`src/rtl/addr_stack_pkg.sv`:
```
// Shared constants for the nibble-serial address stack: command opcodes,
// FSM state encoding and bus width.
package addr_stack_pkg;

  localparam int NIBBLE_W = 4;

  localparam logic [2:0] CMD_NOP  = 3'd0;
  localparam logic [2:0] CMD_INC  = 3'd1;
  localparam logic [2:0] CMD_LOAD = 3'd2;
  localparam logic [2:0] CMD_CALL = 3'd3;
  localparam logic [2:0] CMD_RET  = 3'd4;
  localparam logic [2:0] CMD_READ = 3'd5;

  typedef enum logic [1:0] {
    ST_IDLE,
    ST_WR,
    ST_INC,
    ST_RD
  } state_t;

endpackage

```
`src/rtl/addr_stack_array_nibble_incr.sv`:
```
// Combinational 4-bit incrementer slice: nibble plus carry-in gives sum and
// carry-out. Shared by every step of the serial INC operation.
module nibble_incr
  import addr_stack_pkg::*;
(
  input  logic [NIBBLE_W-1:0] a,
  input  logic                cin,
  output logic [NIBBLE_W-1:0] sum,
  output logic                cout
);

  assign {cout, sum} = {1'b0, a} + {{NIBBLE_W{1'b0}}, cin};

endmodule

```
`src/rtl/addr_stack_array.sv`:
```
// Parametrised 4004-style PC/stack array with nibble-serial load, increment
// and read. Optional ADDR_STACK_GUARD_EN adds sticky overflow/underflow flags.
module addr_stack_array
  import addr_stack_pkg::*;
#(
  parameter int NIBBLES = 3,
  parameter int DEPTH   = 4
) (
  input  logic                          sysclk,
  input  logic                          poc_n,
  input  logic                          cmd_valid,
  input  logic [2:0]                    cmd,
  output logic                          cmd_ready,
  input  logic [NIBBLE_W-1:0]           din,
  output logic [NIBBLE_W-1:0]           dout,
  output logic                          dout_valid,
  output logic [$clog2(DEPTH)-1:0]      level,
  output logic [NIBBLE_W*NIBBLES-1:0]   pc,
  output logic                          ovf,
  output logic                          udf
);

  localparam int AW = NIBBLE_W * NIBBLES;
  localparam int LW = $clog2(DEPTH);
  localparam logic [2:0]    NC_LAST = 3'(NIBBLES - 1);
  localparam logic [LW-1:0] LVL_TOP = LW'(DEPTH - 1);

  state_t state, state_nx;
  logic [AW-1:0]       rows [DEPTH];
  logic [2:0]          nc;
  logic                carry;
  logic                accept;
  logic                nc_last;
  logic [NIBBLE_W-1:0] cur_nib;
  logic [NIBBLE_W-1:0] inc_sum;
  logic                inc_cout;

  assign cmd_ready = (state == ST_IDLE);
  assign accept    = cmd_valid && cmd_ready;
  assign nc_last   = (nc == NC_LAST);
  assign pc        = rows[level];
  assign cur_nib   = pc[nc*NIBBLE_W +: NIBBLE_W];

  nibble_incr u_incr (
    .a    (cur_nib),
    .cin  (carry),
    .sum  (inc_sum),
    .cout (inc_cout)
  );

  always_ff @(posedge sysclk or negedge poc_n) begin
    if (!poc_n) state <= ST_IDLE;
    else        state <= state_nx;
  end

  always_comb begin
    state_nx = state;
    case (state)
      ST_IDLE: begin
        if (accept) begin
          case (cmd)
            CMD_INC:            state_nx = ST_INC;
            CMD_LOAD, CMD_CALL: state_nx = ST_WR;
            CMD_READ:           state_nx = ST_RD;
            default:            state_nx = ST_IDLE;
          endcase
        end
      end
      ST_WR, ST_INC, ST_RD: if (nc_last) state_nx = ST_IDLE;
      default: state_nx = ST_IDLE;
    endcase
  end

  // dout is loaded at accept so the first nibble is valid the cycle after;
  // each RD step then prefetches the next nibble.
  always_ff @(posedge sysclk or negedge poc_n) begin
    if (!poc_n) begin
      for (int unsigned i = 0; i < DEPTH; i++) rows[i] <= '0;
      level      <= '0;
      nc         <= '0;
      carry      <= 1'b0;
      dout       <= '0;
      dout_valid <= 1'b0;
    end else begin
      case (state)
        ST_IDLE: begin
          nc <= '0;
          if (accept) begin
            case (cmd)
              CMD_INC:  carry <= 1'b1;
              CMD_CALL: level <= level + LW'(1);
              CMD_RET:  level <= level - LW'(1);
              CMD_READ: begin
                dout       <= pc[NIBBLE_W-1:0];
                dout_valid <= 1'b1;
              end
              default: ;
            endcase
          end
        end
        ST_WR: begin
          rows[level][nc*NIBBLE_W +: NIBBLE_W] <= din;
          nc <= nc_last ? '0 : nc + 3'd1;
        end
        ST_INC: begin
          rows[level][nc*NIBBLE_W +: NIBBLE_W] <= inc_sum;
          carry <= inc_cout;
          nc    <= nc_last ? '0 : nc + 3'd1;
        end
        ST_RD: begin
          if (nc_last) dout_valid <= 1'b0;
          else         dout <= pc[(nc + 3'd1)*NIBBLE_W +: NIBBLE_W];
          nc <= nc_last ? '0 : nc + 3'd1;
        end
        default: nc <= '0;
      endcase
    end
  end

`ifdef ADDR_STACK_GUARD_EN
  localparam int DW = $clog2(DEPTH + 1);

  logic [DW-1:0] depth_cnt;
  logic          ovf_q;
  logic          udf_q;

  // depth_cnt saturating at DEPTH marks a push that would bury the oldest row
  always_ff @(posedge sysclk or negedge poc_n) begin
    if (!poc_n) begin
      depth_cnt <= '0;
      ovf_q     <= 1'b0;
      udf_q     <= 1'b0;
    end else if (accept) begin
      if (cmd == CMD_CALL) begin
        if (level == LVL_TOP || depth_cnt == DW'(DEPTH)) ovf_q <= 1'b1;
        if (depth_cnt != DW'(DEPTH)) depth_cnt <= depth_cnt + DW'(1);
      end else if (cmd == CMD_RET) begin
        if (level == '0) udf_q <= 1'b1;
        if (depth_cnt != '0) depth_cnt <= depth_cnt - DW'(1);
      end
    end
  end

  assign ovf = ovf_q;
  assign udf = udf_q;
`else
  assign ovf = 1'b0;
  assign udf = 1'b0;
`endif

endmodule

```
`config.mk`:
```
export PLATFORM = asap7
export DESIGN_NAME = addr_stack_array
export DESIGN_NICKNAME = d
export VERILOG_FILES = /design/src/rtl/addr_stack_pkg.sv /design/src/rtl/addr_stack_array_nibble_incr.sv /design/src/rtl/addr_stack_array.sv
export SDC_FILE = /design/constraint.sdc
export NUM_CORES = 1
export LEC_CHECK = 0
export BUFFER_PORTS_ARGS = -buffer_cell BUFx4_ASAP7_75t_R
export CAP_MARGIN = 30
export CORE_UTILIZATION = 62
export CORNER = BC
export CTS_BUF_LIST = BUFx8_ASAP7_75t_R
export DETAILED_ROUTE_END_ITERATION = 6
export PLACE_DENSITY = 0.84
export RECOVER_POWER = 50
export SLEW_MARGIN = 20
export SYNTH_ARGS = -nofsm -noshare
export SYNTH_HDL_FRONTEND = slang
export SYNTH_SLANG_ARGS = --single-unit
```
`constraint.sdc`:
```
# times in ps, capacitances in fF
create_clock -name sysclk -period 330 [get_ports sysclk]
set_clock_uncertainty 10 [all_clocks]
set_input_delay 16.5 -clock sysclk [delete_from_list [all_inputs] [get_ports sysclk]]
set_output_delay 16.5 -clock sysclk [all_outputs]
set_load 2 [all_outputs]
```
Word level (Yosys, flattened, before mapping)
Cells that the tools add are included.
{"block": "classes", "add_sub_neg": 6, "n_lt_le_gt_ge": 2, "n_eq_ne": 15, "shift": 5, "muxes": 26, "bitwise": 1, "reduce_logical": 14}
{"op": "48-bit bitwise mux", "n": 2}
{"op": "48-bit one-hot mux with 2 select lines", "n": 1}
{"op": "4-bit by 34-bit variable part select with 12-bit output", "n": 2}
{"op": "12-bit 2-to-1 mux", "n": 3}
{"op": "5-bit negation with 34-bit output", "n": 1}
{"op": "4-bit by 34-bit variable shift with 12-bit output, first input constant", "n": 1}
{"op": "12-bit binary-select mux with 2-bit select", "n": 1}
{"op": "12-bit demux with 2-bit select", "n": 1}
{"op": "4-bit 2-to-1 mux", "n": 3}
{"op": "12-bit by 6-bit variable part select with 4-bit output", "n": 1}
{"op": "12-bit by 7-bit variable part select with 4-bit output", "n": 1}
{"op": "3-bit by 2-bit equality test with 1-bit output, second input constant", "n": 3}
{"op": "2-bit by 1-bit != test with 1-bit output, second input constant", "n": 4}
{"op": "2-bit one-hot mux with 2 select lines", "n": 2}
{"op": "4-bit one-hot mux with 2 select lines", "n": 1}
{"op": "4-bit AND reduction", "n": 2}
{"op": "2-bit nonzero test", "n": 4}
{"op": "3-bit equality test, second input constant", "n": 2}
{"op": "2-bit one-hot mux with 3 select lines", "n": 1}
{"op": "3-bit one-hot mux with 2 select lines", "n": 1}
{"op": "3-bit AND reduction", "n": 2}
{"op": "4-bit by 1-bit adder with 5-bit output", "n": 1}
{"op": "1-bit 2-to-1 mux", "n": 5}
{"op": "3-bit by 1-bit adder with 4-bit output, second input constant", "n": 1}
{"op": "other kinds (18)", "n": 23}
{"block": "totals", "reg_bits": 61, "out_inout_bits": 22, "wordCells": 79}

Depth between registers and ports, before layout
Gate-level depths: netlist of the first run.
{"block": "depth", "depth_word": 9, "ltp_mapped": 10}

Cells and area by module
Synthesis of the first run repeated with hierarchy kept, for this count alone.
{"block": "unflattened", "cells_unflattened": 411, "area_unflattened_um2": 56.789}
{"mod": "addr_stack_array", "instances": 1, "cells_per_inst": 403, "area_per_inst_um2": 55.710, "seq_area_each_um2": 23.124}
{"mod": "nibble_incr", "instances": 1, "cells_per_inst": 8, "area_per_inst_um2": 1.079, "seq_area_each_um2": 0.000}

Worst setup path before layout of the first run
OpenSTA, ideal clock, no wires.
{"block": "synth_path", "path_type": "register to register", "from": "register level[1]", "to": "register rows[30] in the netlist's numbering", "setup_ps": 15.6, "t_arrival_ps": 240.5, "path_slack_ps": 63.9, "path_stages_with_launch": 10, "path_buffers": 1, "path_cell_list": "DFFASRHQNx1 BUFx3 NAND2x1 OA211x2 OA21x2 AO221x1 OA21x2 OR4x1 OA22x2 AOI22x1"}
{"block": "synth_between", "elab_chain_cells": 9, "word_cells_on_any_way": 15, "classes_between": "add/sub (1); order compare (2); shift (2); mux (8); bitwise (1); reduce/logical (1)"}
{"item": "from (decl)", "line_no": "addr_stack_array.sv:17", "text": "output logic [$clog2(DEPTH)-1:0] level,"}
{"item": "from (signal assigned)", "line_no": "addr_stack_array.sv:91", "text": "CMD_CALL: level <= level + LW'(1);"}
{"item": "from (signal assigned)", "line_no": "addr_stack_array.sv:92", "text": "CMD_RET: level <= level - LW'(1);"}
{"item": "2-bit NOT with 3-bit output (implied by the code) *", "line_no": "addr_stack_array.sv:41, addr_stack_array.sv:102, addr_stack_array.sv:106"}
{"item": "12-bit binary-select mux with 2-bit select", "line_no": "addr_stack_array.sv:41", "text": "assign pc = rows[level];"}
{"item": "12-bit 2-to-1 mux (implied by the code) (2 in a row)", "line_no": "addr_stack_array.sv:41"}
{"item": "12-bit by 6-bit variable part select with 4-bit output", "line_no": "addr_stack_array.sv:42", "text": "assign cur_nib = pc[nc*NIBBLE_W +: NIBBLE_W];"}
{"item": "4-bit by 1-bit adder with 5-bit output", "line_no": "addr_stack_array_nibble_incr.sv:12", "text": "assign {cout, sum} = {1'b0, a} + {{NIBBLE_W{1'b0}}, cin};"}
{"item": "4-bit by 34-bit variable part select with 12-bit output", "line_no": "addr_stack_array.sv:106", "text": "rows[level][nc*NIBBLE_W +: NIBBLE_W] <= inc_sum;"}
{"item": "48-bit bitwise mux", "line_no": "addr_stack_array.sv:106"}
{"item": "48-bit one-hot mux with 2 select lines *", "line_no": "addr_stack_array.sv:85", "text": "case (state)"}
{"item": "to (signal, indexed assignment)", "line_no": "addr_stack_array.sv:102", "text": "rows[level][nc*NIBBLE_W +: NIBBLE_W] <= din;"}
{"item": "to (signal, indexed assignment)", "line_no": "addr_stack_array.sv:106"}
{"item": "to (decl)", "line_no": "addr_stack_array.sv:29", "text": "logic [AW-1:0] rows [DEPTH];"}
Every way passes the cells marked *; elsewhere a longest branch is shown, timed or not. The select of a mux whose other input is x is not followed.
A chain may end at the register's enable or synchronous reset.

Worst setup path in the final report of the first run
{"block": "layout_path", "from": "register level[1]", "to": "register rows[38] in the netlist's numbering"}
Same word-level chain as after synthesis.

==> run metrics, run 1 <==
routability congestion estimate from global placement between 0.6 and 0.7; number of fill cells approximately 470; Area contributors post-synth DFFASRHQNx1 (41%), NAND2x1 (7.0%), AOI22x1 (6.5%), AO21x1 (6.4%), NOR2x1 (6.1%); area of the core between 80 and 90 µm²; via count of the first global-routing pass around 3800; # setup viols final 0; post-synthesis sequential area ratio between 40 and 50%; register-to-register setup slack between 30 and 40 ps; final critical delay including setup and external delays slightly below 300 ps; clock latency at the later pin of the worst-skew pair 40 ps; die width ~12 µm; Critical Path Start Type register; number of standard-cell rows in the floorplan 34; master cell of the clock root buffer BUFx8; netlist area before placement approximately 56 µm²; fraction of final layout cells with drive strength greater than 1 between 20% and 30%; final global-route overflow total 0; clock sink total about 60; global-route wire length before repair roughly 1900 µm; die height around 12 µm; areal power density over the cells 31800 nW/µm²; cell area after layout roughly 65 µm²; fin crit share approximately 90%; die area approximately 130 µm²; total number of yosys warnings 1; worst hold slack across all endpoints roughly 0.55 ps; post-layout worst setup margin roughly 34 ps; Max Fclk 3380 MHz; mean number of vias per cell 7.25; worst slack at placement between 40 and 50 ps; GRT Resource Usage Total between 10% and 20%; antenna-violating nets left 0; routed wirelength normalized by instance count 2.02 µm; Critical Path RT 345 ps; Hold Violations, Final 0; Syn-to-layout area delta 15.2%; static leakage power 33.2 nW; total number of vias 4164; pin count of the biggest net entering global routing between 60 and 70; Worst-path clk slew between 10 and 15 ps; DP HPWL 853 µm; Port Buf Inserts 29; number of instances in the synthesized netlist ~420; 1st-pass router iterations 4; result of the run complete, no violations; Max VDD drop roughly 0.01 V; number of ports placed on the die boundary 32; Total Nets Final approximately 500; cts repair resizes 0; M4 track demand over resource in global routing 2.66%; DRC violations left 0; final core occ around three quarters; cell area after placement approximately 62 µm²; number of H-tree levels 3; data arrival time of the critical path 311 ps; TritonCTS clock tree built; Worst Tran Pin Value approximately 200 ps; number of max-capacitance violations reported 0; post-synthesis cell type with the largest combined area DFFASRHQNx1; grt M2 use between 20% and 30%; register bit count reported by yosys about 60; Starting DRT DRC Count between 100 and 150; Routed Wire Length 1160 µm; Setup Crit Path Kind reg2reg; maximum fanout along the worst path 49; GRT busiest layer M2; Num CTS Buffers 9; post-synthesis cell type count 35; number of pins with negative max-slew slack in the final report 0; endpoint type of the worst setup path register; Final TNS setup 0 ps; min-delay worst type in2reg; M3 Resource Use GR a little over a fifth; antenna diode count 0; synthesized area divided by synthesized cell count roughly 0.13 µm²; unrepaired setup endpoints after global routing false; worst slew margin relative to its limit between 30% and 40%; effective utilization at floorplan between 60% and 70%; top-area cell type share of the netlist area 41.3%; clk buf depth 2
[Yosys cell counts]
cell / n
INVx2: 1
NOR2x1: 39
TIELOx1: 1
AO211x2: 1
AO221x1: 3
OR4x1: 1
NAND3x1: 1
AND4x1: 2
AND2x2: 34
BUFx6f: 1
BUFx2: 22
INVx1: 38
BUFx4f: 1
BUFx3: 2
TIEHIx1: 1
XOR2x2: 1
OAI21x1: 5
AND3x1: 13
OR2x2: 13
AO21x2: 5
NAND2x1: 45
OR3x1: 7
OA21x2: 20
AOI21x1: 1
OA22x2: 3
OA211x2: 17
AO32x1: 4
AO21x1: 41
DFFASRHQNx1: 61
AO22x1: 3
AOI22x1: 25
XNOR2x2: 2
AOI221x1: 1
AND4x2: 1
NOR3x1: 1
[stage by stage]
stage / power (mW) / instances
after floorplan: 1.57 / 478
after global placement: 1.77 / 553
after detailed placement: 1.78 / 553
after CTS: 2.05 / 574
after global routing: 2.11 / 574
final: 2.06 / 574
[worst max-delay path, cell delays in order, from the launching register on]
cell and delay [ps]:
DFFASRHQNx1 42, BUFx6f 24, OA21x2 32, AO22x1 22, OA211x2 29, OA21x2 26, OR4x1 33, OA22x2 28
AOI22x1 12
[metal layers]
metal  wire length (µm)  vias up
M7                    0        -
M1                    -     1516
M2                  397     2264
M5                   21        0
M3                  576      349
M6                    0        0
M4                  163       35
[final cells by class]
class	instances	area, µm²	area share (%)
clock buffer	11	1.92	2.98
multi-input combinational	289	29.1	45.0
tie	63	2.76	4.27
clock inverter	5	0.306	0.474
sequential	61	23.1	35.8
timing repair buffer	38	3.70	5.73
inverter	39	1.72	2.66
tap	68	1.98	3.07
[cell families after synthesis]
family	Yosys count	share of synthesized area, %
and+or+nand+nor	157	24.9
xor gates and xnor gates	3	0.858
AOI/OAI and AO/OA	129	26.1
other	2	0.156
DFF	61	41.3
buffers and inverters	65	6.71
[power breakdown]
group          internal, mW  leakage (nW)  total (mW)  switching, mW
Clock                 0.155          1.85       0.268          0.113
Sequential            0.474          7.21       0.594          0.120
Combinational         0.585          24.2        1.19          0.609
[flip-flops by register name (all words and copies together) (netlist names)]
register and flops:
carry 1, level 2, dout_valid 1, state 2, nc 3, rows 48, dout 4
[worst paths after layout]
check / depth (start not counted) / startpoint / to
worst max-delay path: 8 / level[1] / rows[38]
worst min-delay path: 3 / cmd[1] / state[0]
worst max register to register: 8 / level[1] / rows[38]
worst min register to register: 1 / rows[22] / rows[22]
max in group asynchronous: 4 / poc_n / rows[7]
min in group asynchronous: 3 / poc_n / rows[43]
[layout by cell type, fill, tap and decap left out, types with 5 or more instances in the layout]
cell and n:
INVx1 39, NOR2x1 39, BUFx4 28, OR3x1 7
AO21x1 41, TIEHIx1 61, OR2x2 13, BUFx8 11
DFFASRHQNx1 61, AOI22x1 25, BUFx2 6, AND3x1 13
AO21x2 5, NAND2x1 45, AND2x2 34, OA211x2 17
OAI21x1 5, OA21x2 20
[what timing repair did]
action,4_1_cts,5_1_grt
setup buffers,0,0
hold buffers,5,0
endpoints found under the hold margin,63,0
(Power assumes the default switching activity.)
==> run 2: changes to the inputs <==
--- a/config.mk
+++ b/config.mk
@@ -16,4 +16,6 @@
 export SLEW_MARGIN = 20
 export SYNTH_ARGS = -nofsm -noshare
 export SYNTH_HDL_FRONTEND = slang
+export SYNTH_HIERARCHICAL = 1
+export SYNTH_MINIMUM_KEEP_SIZE = 0
 export SYNTH_SLANG_ARGS = --single-unit
==> run 2 against run 1 <==
Against the previous run:
- count of clock-buffer cells in the layout down 2
- power up 8.4%
- global-route usage down 0.43 points
- critical path depth up 2
- clock power down 10%
- flip-flop and latch count unchanged
- highest routed layer unchanged
==> run metrics, run 2 <==
pin count of the biggest net entering global routing 61; Reg2Reg Capture Point rows[5]; netlist area before placement around 57 µm²; TritonCTS clock tree built; synthesized area divided by synthesized cell count around 0.14 µm²; clock sink total between 60 and 70; DRC violations left 0; antenna-violating nets left 0; final critical delay including setup and external delays ~320 ps; switching component of the power 0.889 mW; die height about 12 µm; Worst Tran Pin Value between 200 and 250 ps; Final TNS setup 0 ps; final global-route overflow total 0; fraction of registers with async set/reset between 90% and 100%; Num CTS Buffers 9; fraction of final layout cells with drive strength greater than 1 between 30 and 40%; Top Registers rows: 48 flops, dout: 4 flops, nc: 3 flops; number of pins with negative max-slew slack in the final report 0; Syn-to-layout area delta 12.4%; antenna diode count 0; hold wc startpoint cmd_valid; worst hold slack across all endpoints 0.736 ps; via count of the first global-routing pass approximately 3700; DP HPWL 817 µm; post-synthesis cell type count 36; worst slew margin relative to its limit around a third; Setup Crit Path Kind reg2reg; Hold Violations, Final 0; most used standard cells in the synthesized netlist NAND2x1 (73), OA21x2 (65), DFFASRHQNx1 (61); sequential share of power between 20% and 30%; Max VDD drop 0.0112 V; worst reg2reg path depth 10; maximum fanout along the worst path 39; number of buffers inserted by post-CTS setup repair 0; post-synthesis cell type with the largest combined area DFFASRHQNx1; top library cells by usage in the layout, fill and taps aside NAND2x1 (74), OA21x2 (65), DFFASRHQNx1 (61), TIEHIx1 (61), INVx1 (36); routed wirelength normalized by instance count 2.01 µm; unrepaired setup endpoints after global routing false; top-area cell type share of the netlist area between 40% and 50%; die area about 130 µm²; power share of the combinational group approximately 60%; M3 routed wirelength roughly 570 µm; number of max-capacitance violations reported 0; Total Nets Final 500; area of the core ~90 µm²; post-synthesis sequential area ratio 40.7%; Critical Path Start Type register; Area contributors post-synth DFFASRHQNx1 (41%), OA21x2 (12%), NAND2x1 (11%), OA211x2 (6.4%), OR3x1 (2.6%); fin crit share about 96%; most frequent standard cell in the layout excluding fill and tap cells NAND2x1; flip-flop and latch area roughly 23 µm²; 1st-pass router iterations 4; cell area after placement slightly above 60 µm²; clk buf depth 2; master cell of the clock root buffer BUFx8; effective utilization at floorplan about 63%; routability congestion estimate from global placement 0.608; die width 11.6 µm; min-delay worst type in2reg; global-route wire length before repair 1820 µm; Starting DRT DRC Count between 150 and 200; # setup viols final 0; total M4 wirelength after detailed routing approximately 140 µm; Largest register FFs 48; Worst-path clk slew 11 ps; number of ports placed on the die boundary 32; Max Fclk roughly 3100 MHz; GRT Resource Usage Total 10.5%; number of H-tree levels 3; data arrival time of the critical path about 330 ps; cell area after layout about 64 µm²; number of fill cells roughly 440; register with the most flip-flops rows; register bit count reported by yosys 61; number of standard-cell rows in the floorplan 35; Critical R2R Launch level[1]; wire length the detailed router placed on M2 399 µm; worst setup path startpoint level[1]; endpoint type of the worst setup path register; total number of vias between 4000 and 5000; total number of yosys warnings 33; cell-internal power roughly 1.3 mW; endpoint of the worst hold-timing path state[1]; register-to-register setup slack roughly 12 ps; most used flip-flop cell after synthesis DFFASRHQNx1; depth of the worst hold-timing path 4; mean number of vias per cell around 7.4; Critical Path RT roughly 350 ps; number of instances in the synthesized netlist between 400 and 500; Clk pwr share between 10 and 15%; clock latency at the later pin of the worst-skew pair 41 ps; result of the run complete, no violations; switching share of power 39.9%; Port Buf Inserts 29; Routed Wire Length 1130 µm; multi-input logic area 28.0 µm²; count leader, synth NAND2x1; static leakage power 32.2 nW; areal power density over the cells around 35000 nW/µm²
## run 2: logic make-up after synthesis
kind of cell | synth area share [%]
xor gates and xnor gates | 2.05
other | 0.154
buffers and inverters | 9.73
AOI/OAI and AO/OA | 25.1
DFF | 40.7
and+or+nand+nor | 22.3
## run 2: area by class of cell
class | instances | share of cell area (%)
inverter | 34 | 2.35
sequential | 61 | 36.2
multi-input combinational | 275 | 43.8
clock buffer | 9 | 2.47
tie | 63 | 4.32
timing repair buffer | 46 | 6.94
clock inverter | 7 | 0.662
tap | 70 | 3.20
## run 2: worst max path at each step
| stage | to | slack [ps] | cells past startpoint |
|---|---|---|---|
| detailed placement | rows[41] | 23 | 10 |
| CTS | rows[5] | 19 | 10 |
| global placement | rows[17] | 27 | 10 |
| global route | rows[13] | 8 | 10 |
| floorplan | rows[7] | 36 | 11 |
| finish | rows[5] | 12 | 10 |
## run 2: worst max-delay path, stage by stage (launching register included)
cell and delay (ps):
DFFASRHQNx1 48, BUFx6f 24, NAND2x1 11, OA211x2 28, AO21x1 18, AO222x2 36, NAND2x1 12, XNOR2x2 22
AND3x1 17, AO21x1 35, OA21x2 26
## run 2: metrics by stage
step	utilization (%)	cells	worst slack [ps]	total power [mW]
CTS	71.2	565	19.3	2.22
global placement	68.7	546	27.1	1.97
finish	71.1	565	11.9	2.23
detailed placement	68.7	546	23.1	1.98
floorplan	-	472	36.5	1.78
global route	71.1	565	8.03	2.30
## run 2: metal layers
layer / share of wire (%) / track usage [%] / vias to the layer above
M5: 2.4 / 2.68 / 0
M2: 35 / 25.3 / 2290
M6: 0 / 0 / 0
M4: 12 / 2.85 / 32
M1: - / - / 1519
M7: 0 / 0 / -
M3: 50 / 21.0 / 315
## run 2: power groups by stage
stage	Sequential [mW]	Combinational, mW	Clock, mW
2_1_floorplan	0.596	1.19	0
4_1_cts	0.614	1.37	0.240
5_1_grt	0.622	1.43	0.248
3_3_place_gp	0.617	1.35	0
6_report	0.615	1.37	0.240
3_5_place_dp	0.619	1.36	0
## run 2: timing repair
| action | CTS | global route |
|---|---|---|
| hold buffers | 3 | 0 |
| resized for setup | 0 | 0 |
| endpoints found under the hold margin | 62 | 0 |
==> run 3: changes to the inputs <==
--- a/config.mk
+++ b/config.mk
@@ -13,6 +13,7 @@
 export DETAILED_ROUTE_END_ITERATION = 6
 export PLACE_DENSITY = 0.84
 export RECOVER_POWER = 50
+export REMOVE_ABC_BUFFERS = 1
 export SLEW_MARGIN = 20
 export SYNTH_ARGS = -nofsm -noshare
 export SYNTH_HDL_FRONTEND = slang
==> run 3 against run 2 <==
Against the previous run:
- worst hold slack gained 10 ps
- first-iteration DRC count grew 15%
- flip-flop and latch count is the same
- die area is the same
- maximum frequency shrank 3.3%
- cell count shrank 0.35%
- count of clock-buffer cells in the layout grew 3
- via count grew 1.5%
- combinational power is essentially flat
==> run metrics, run 3 (synthesis gave the netlist of run 2 again) <==
result of the run complete, no violations; # setup viols final 0; maximum fanout along the worst path 60; antenna diode count 0; Max VDD drop about 0.0099 V; routed wirelength normalized by instance count roughly 2.1 µm; Total Nets Final around 500; static leakage power roughly 33 nW; Port Buf Inserts 29; placed cell count roughly 540; worst slew margin relative to its limit 32.2%; endpoint type of the worst setup path register; register-to-register setup slack between 1 and 1.5 ps; Hold Violations, Final 0; number of pins with negative max-slew slack in the final report 0; Final TNS setup 0 ps; CP Cell Sequence BUFx24 > NAND2x1 > OA211x2 > AO21x1 > AO222x2 > AND4x2 > XOR2x1 > AND3x1 > AO21x1 > BUFx3 > OA21x2; clock sink total 61; DP HPWL between 800 and 900 µm; antenna-violating nets left 0; master cell of the clock root buffer BUFx8; most frequent standard cell in the layout excluding fill and tap cells NAND2x1; Syn-to-layout area delta 13.7%; final critical delay including setup and external delays between 300 and 400 ps; top library cells by usage in the layout, fill and taps aside NAND2x1 (73), OA21x2 (65), DFFASRHQNx1 (61), TIEHIx1 (61), INVx1 (34); areal power density over the cells approximately 35000 nW/µm²; Top Registers rows: 48 flops, dout: 4 flops, nc: 3 flops; cell area after placement approximately 62 µm²; die width 11.6 µm; GRT Resource Usage Total a little over a tenth; number of H-tree levels 3; min-delay worst type in2reg; clock latency at the later pin of the worst-skew pair 40 ps; Reg2Reg Capture Point rows[35]; total number of vias about 4200; Starting DRT DRC Count 187; worst hold slack across all endpoints roughly 11 ps; cell area after layout roughly 65 µm²; effective utilization at floorplan 63.2%; number of standard-cell rows in the floorplan 35; Largest register FFs 48; number of ports placed on the die boundary 32; Routed Wire Length roughly 1200 µm; Setup Crit Path Kind reg2reg; global-route wire length before repair 1870 µm; register with the most flip-flops rows; pin count of the biggest net entering global routing 62; mean number of vias per cell 7.50; DRC violations left 0; slowest library cell on the worst path DFFASRHQNx1; Critical Path RT roughly 350 ps; data arrival time of the critical path between 300 and 400 ps; fraction of final layout cells with drive strength greater than 1 a little under two fifths; unrepaired setup endpoints after global routing false; cell repeated most along the worst path AO21x1; Critical Path Start Type register; delay of the slowest cell on the worst path roughly 50 ps; Worst-path clk slew about 11 ps; routability congestion estimate from global placement around 0.63; die height between 10 and 15 µm; clk buf depth 2; endpoint of the worst hold-timing path state[1]; 1st-pass router iterations 5; Num CTS Buffers 9; Max Fclk between 3000 and 4000 MHz; area of the core ~90 µm²; fin crit share 99.7%; TritonCTS clock tree built; final core occ between 70% and 80%; Worst Tran Pin Value ~220 ps; Critical R2R Launch level[1]; depth of the worst hold-timing path 5; die area 134 µm²; via count of the first global-routing pass between 3000 and 4000; hold wc startpoint cmd_valid; final global-route overflow total 0; worst reg2reg path depth 11; final non-filler cell total ~560; number of max-capacitance violations reported 0
-- run 3: where the power goes --
part | leakage (nW) | total, mW | switching [mW] | internal [mW]
Clock | 1.99 | 0.276 | 0.108 | 0.168
Combinational | 23.8 | 1.40 | 0.671 | 0.730
Sequential | 7.20 | 0.614 | 0.122 | 0.492
Total | 33.0 | 2.29 | 0.901 | 1.39
-- run 3: how the worst max path moves through the flow --
| stage | startpoint | end | slack [ps] |
|---|---|---|---|
| 2_1_floorplan | level[1] | rows[11] | -137 |
| 3_3_place_gp | level[1] | rows[5] | 14 |
| 3_5_place_dp | level[1] | rows[1] | 10 |
| 4_1_cts | level[1] | rows[33] | 8 |
| 5_1_grt | level[1] | rows[47] | 1 |
| 6_report | level[1] | rows[35] | 1 |
-- run 3: per-stage QoR --
stage / setup slack, ps / total power, mW
6_report: 1.11 / 2.29
3_3_place_gp: 14.2 / 1.98
5_1_grt: 1.11 / 2.35
2_1_floorplan: -137 / 1.69
3_5_place_dp: 10.3 / 2.00
4_1_cts: 8.06 / 2.28
-- run 3: final cells by class --
type	count	area, µm²
Multi-Input combinational cell	275	28.1
Fill cell	463	25.2
Tie cell	63	2.76
Inverter	34	1.50
Clock inverter	4	0.262
Sequential cell	61	23.1
Tap cell	70	2.04
Timing Repair Buffer	44	4.69
Clock buffer	12	2.10
-- run 3: what timing repair did --
item,4_1_cts,5_1_grt
hold buffers,5,0
endpoints found under the hold margin,62,0
endpoints found under the setup margin,0,36
gates resized for setup,0,3
setup buffers,0,0
-- run 3: per-layer routing --
metal  track usage, %  vias up  wire, µm
M1                  -     1517         -
M2               26.0     2319       423
M3               21.7      339       598
M4               3.03       45       133
M5               2.92        0        33
M6                  0        0         0
M7                  0        -         0
-- run 3: critical path, delay by kind of cell, from the launching register on --
kind / cells / cell delay (ps)
AOI/OAI and AO/OA: 5 / 96
and+or+nand+nor: 3 / 68
DFF: 1 / 50
buffers and inverters: 2 / 49
xor gates and xnor gates: 1 / 16
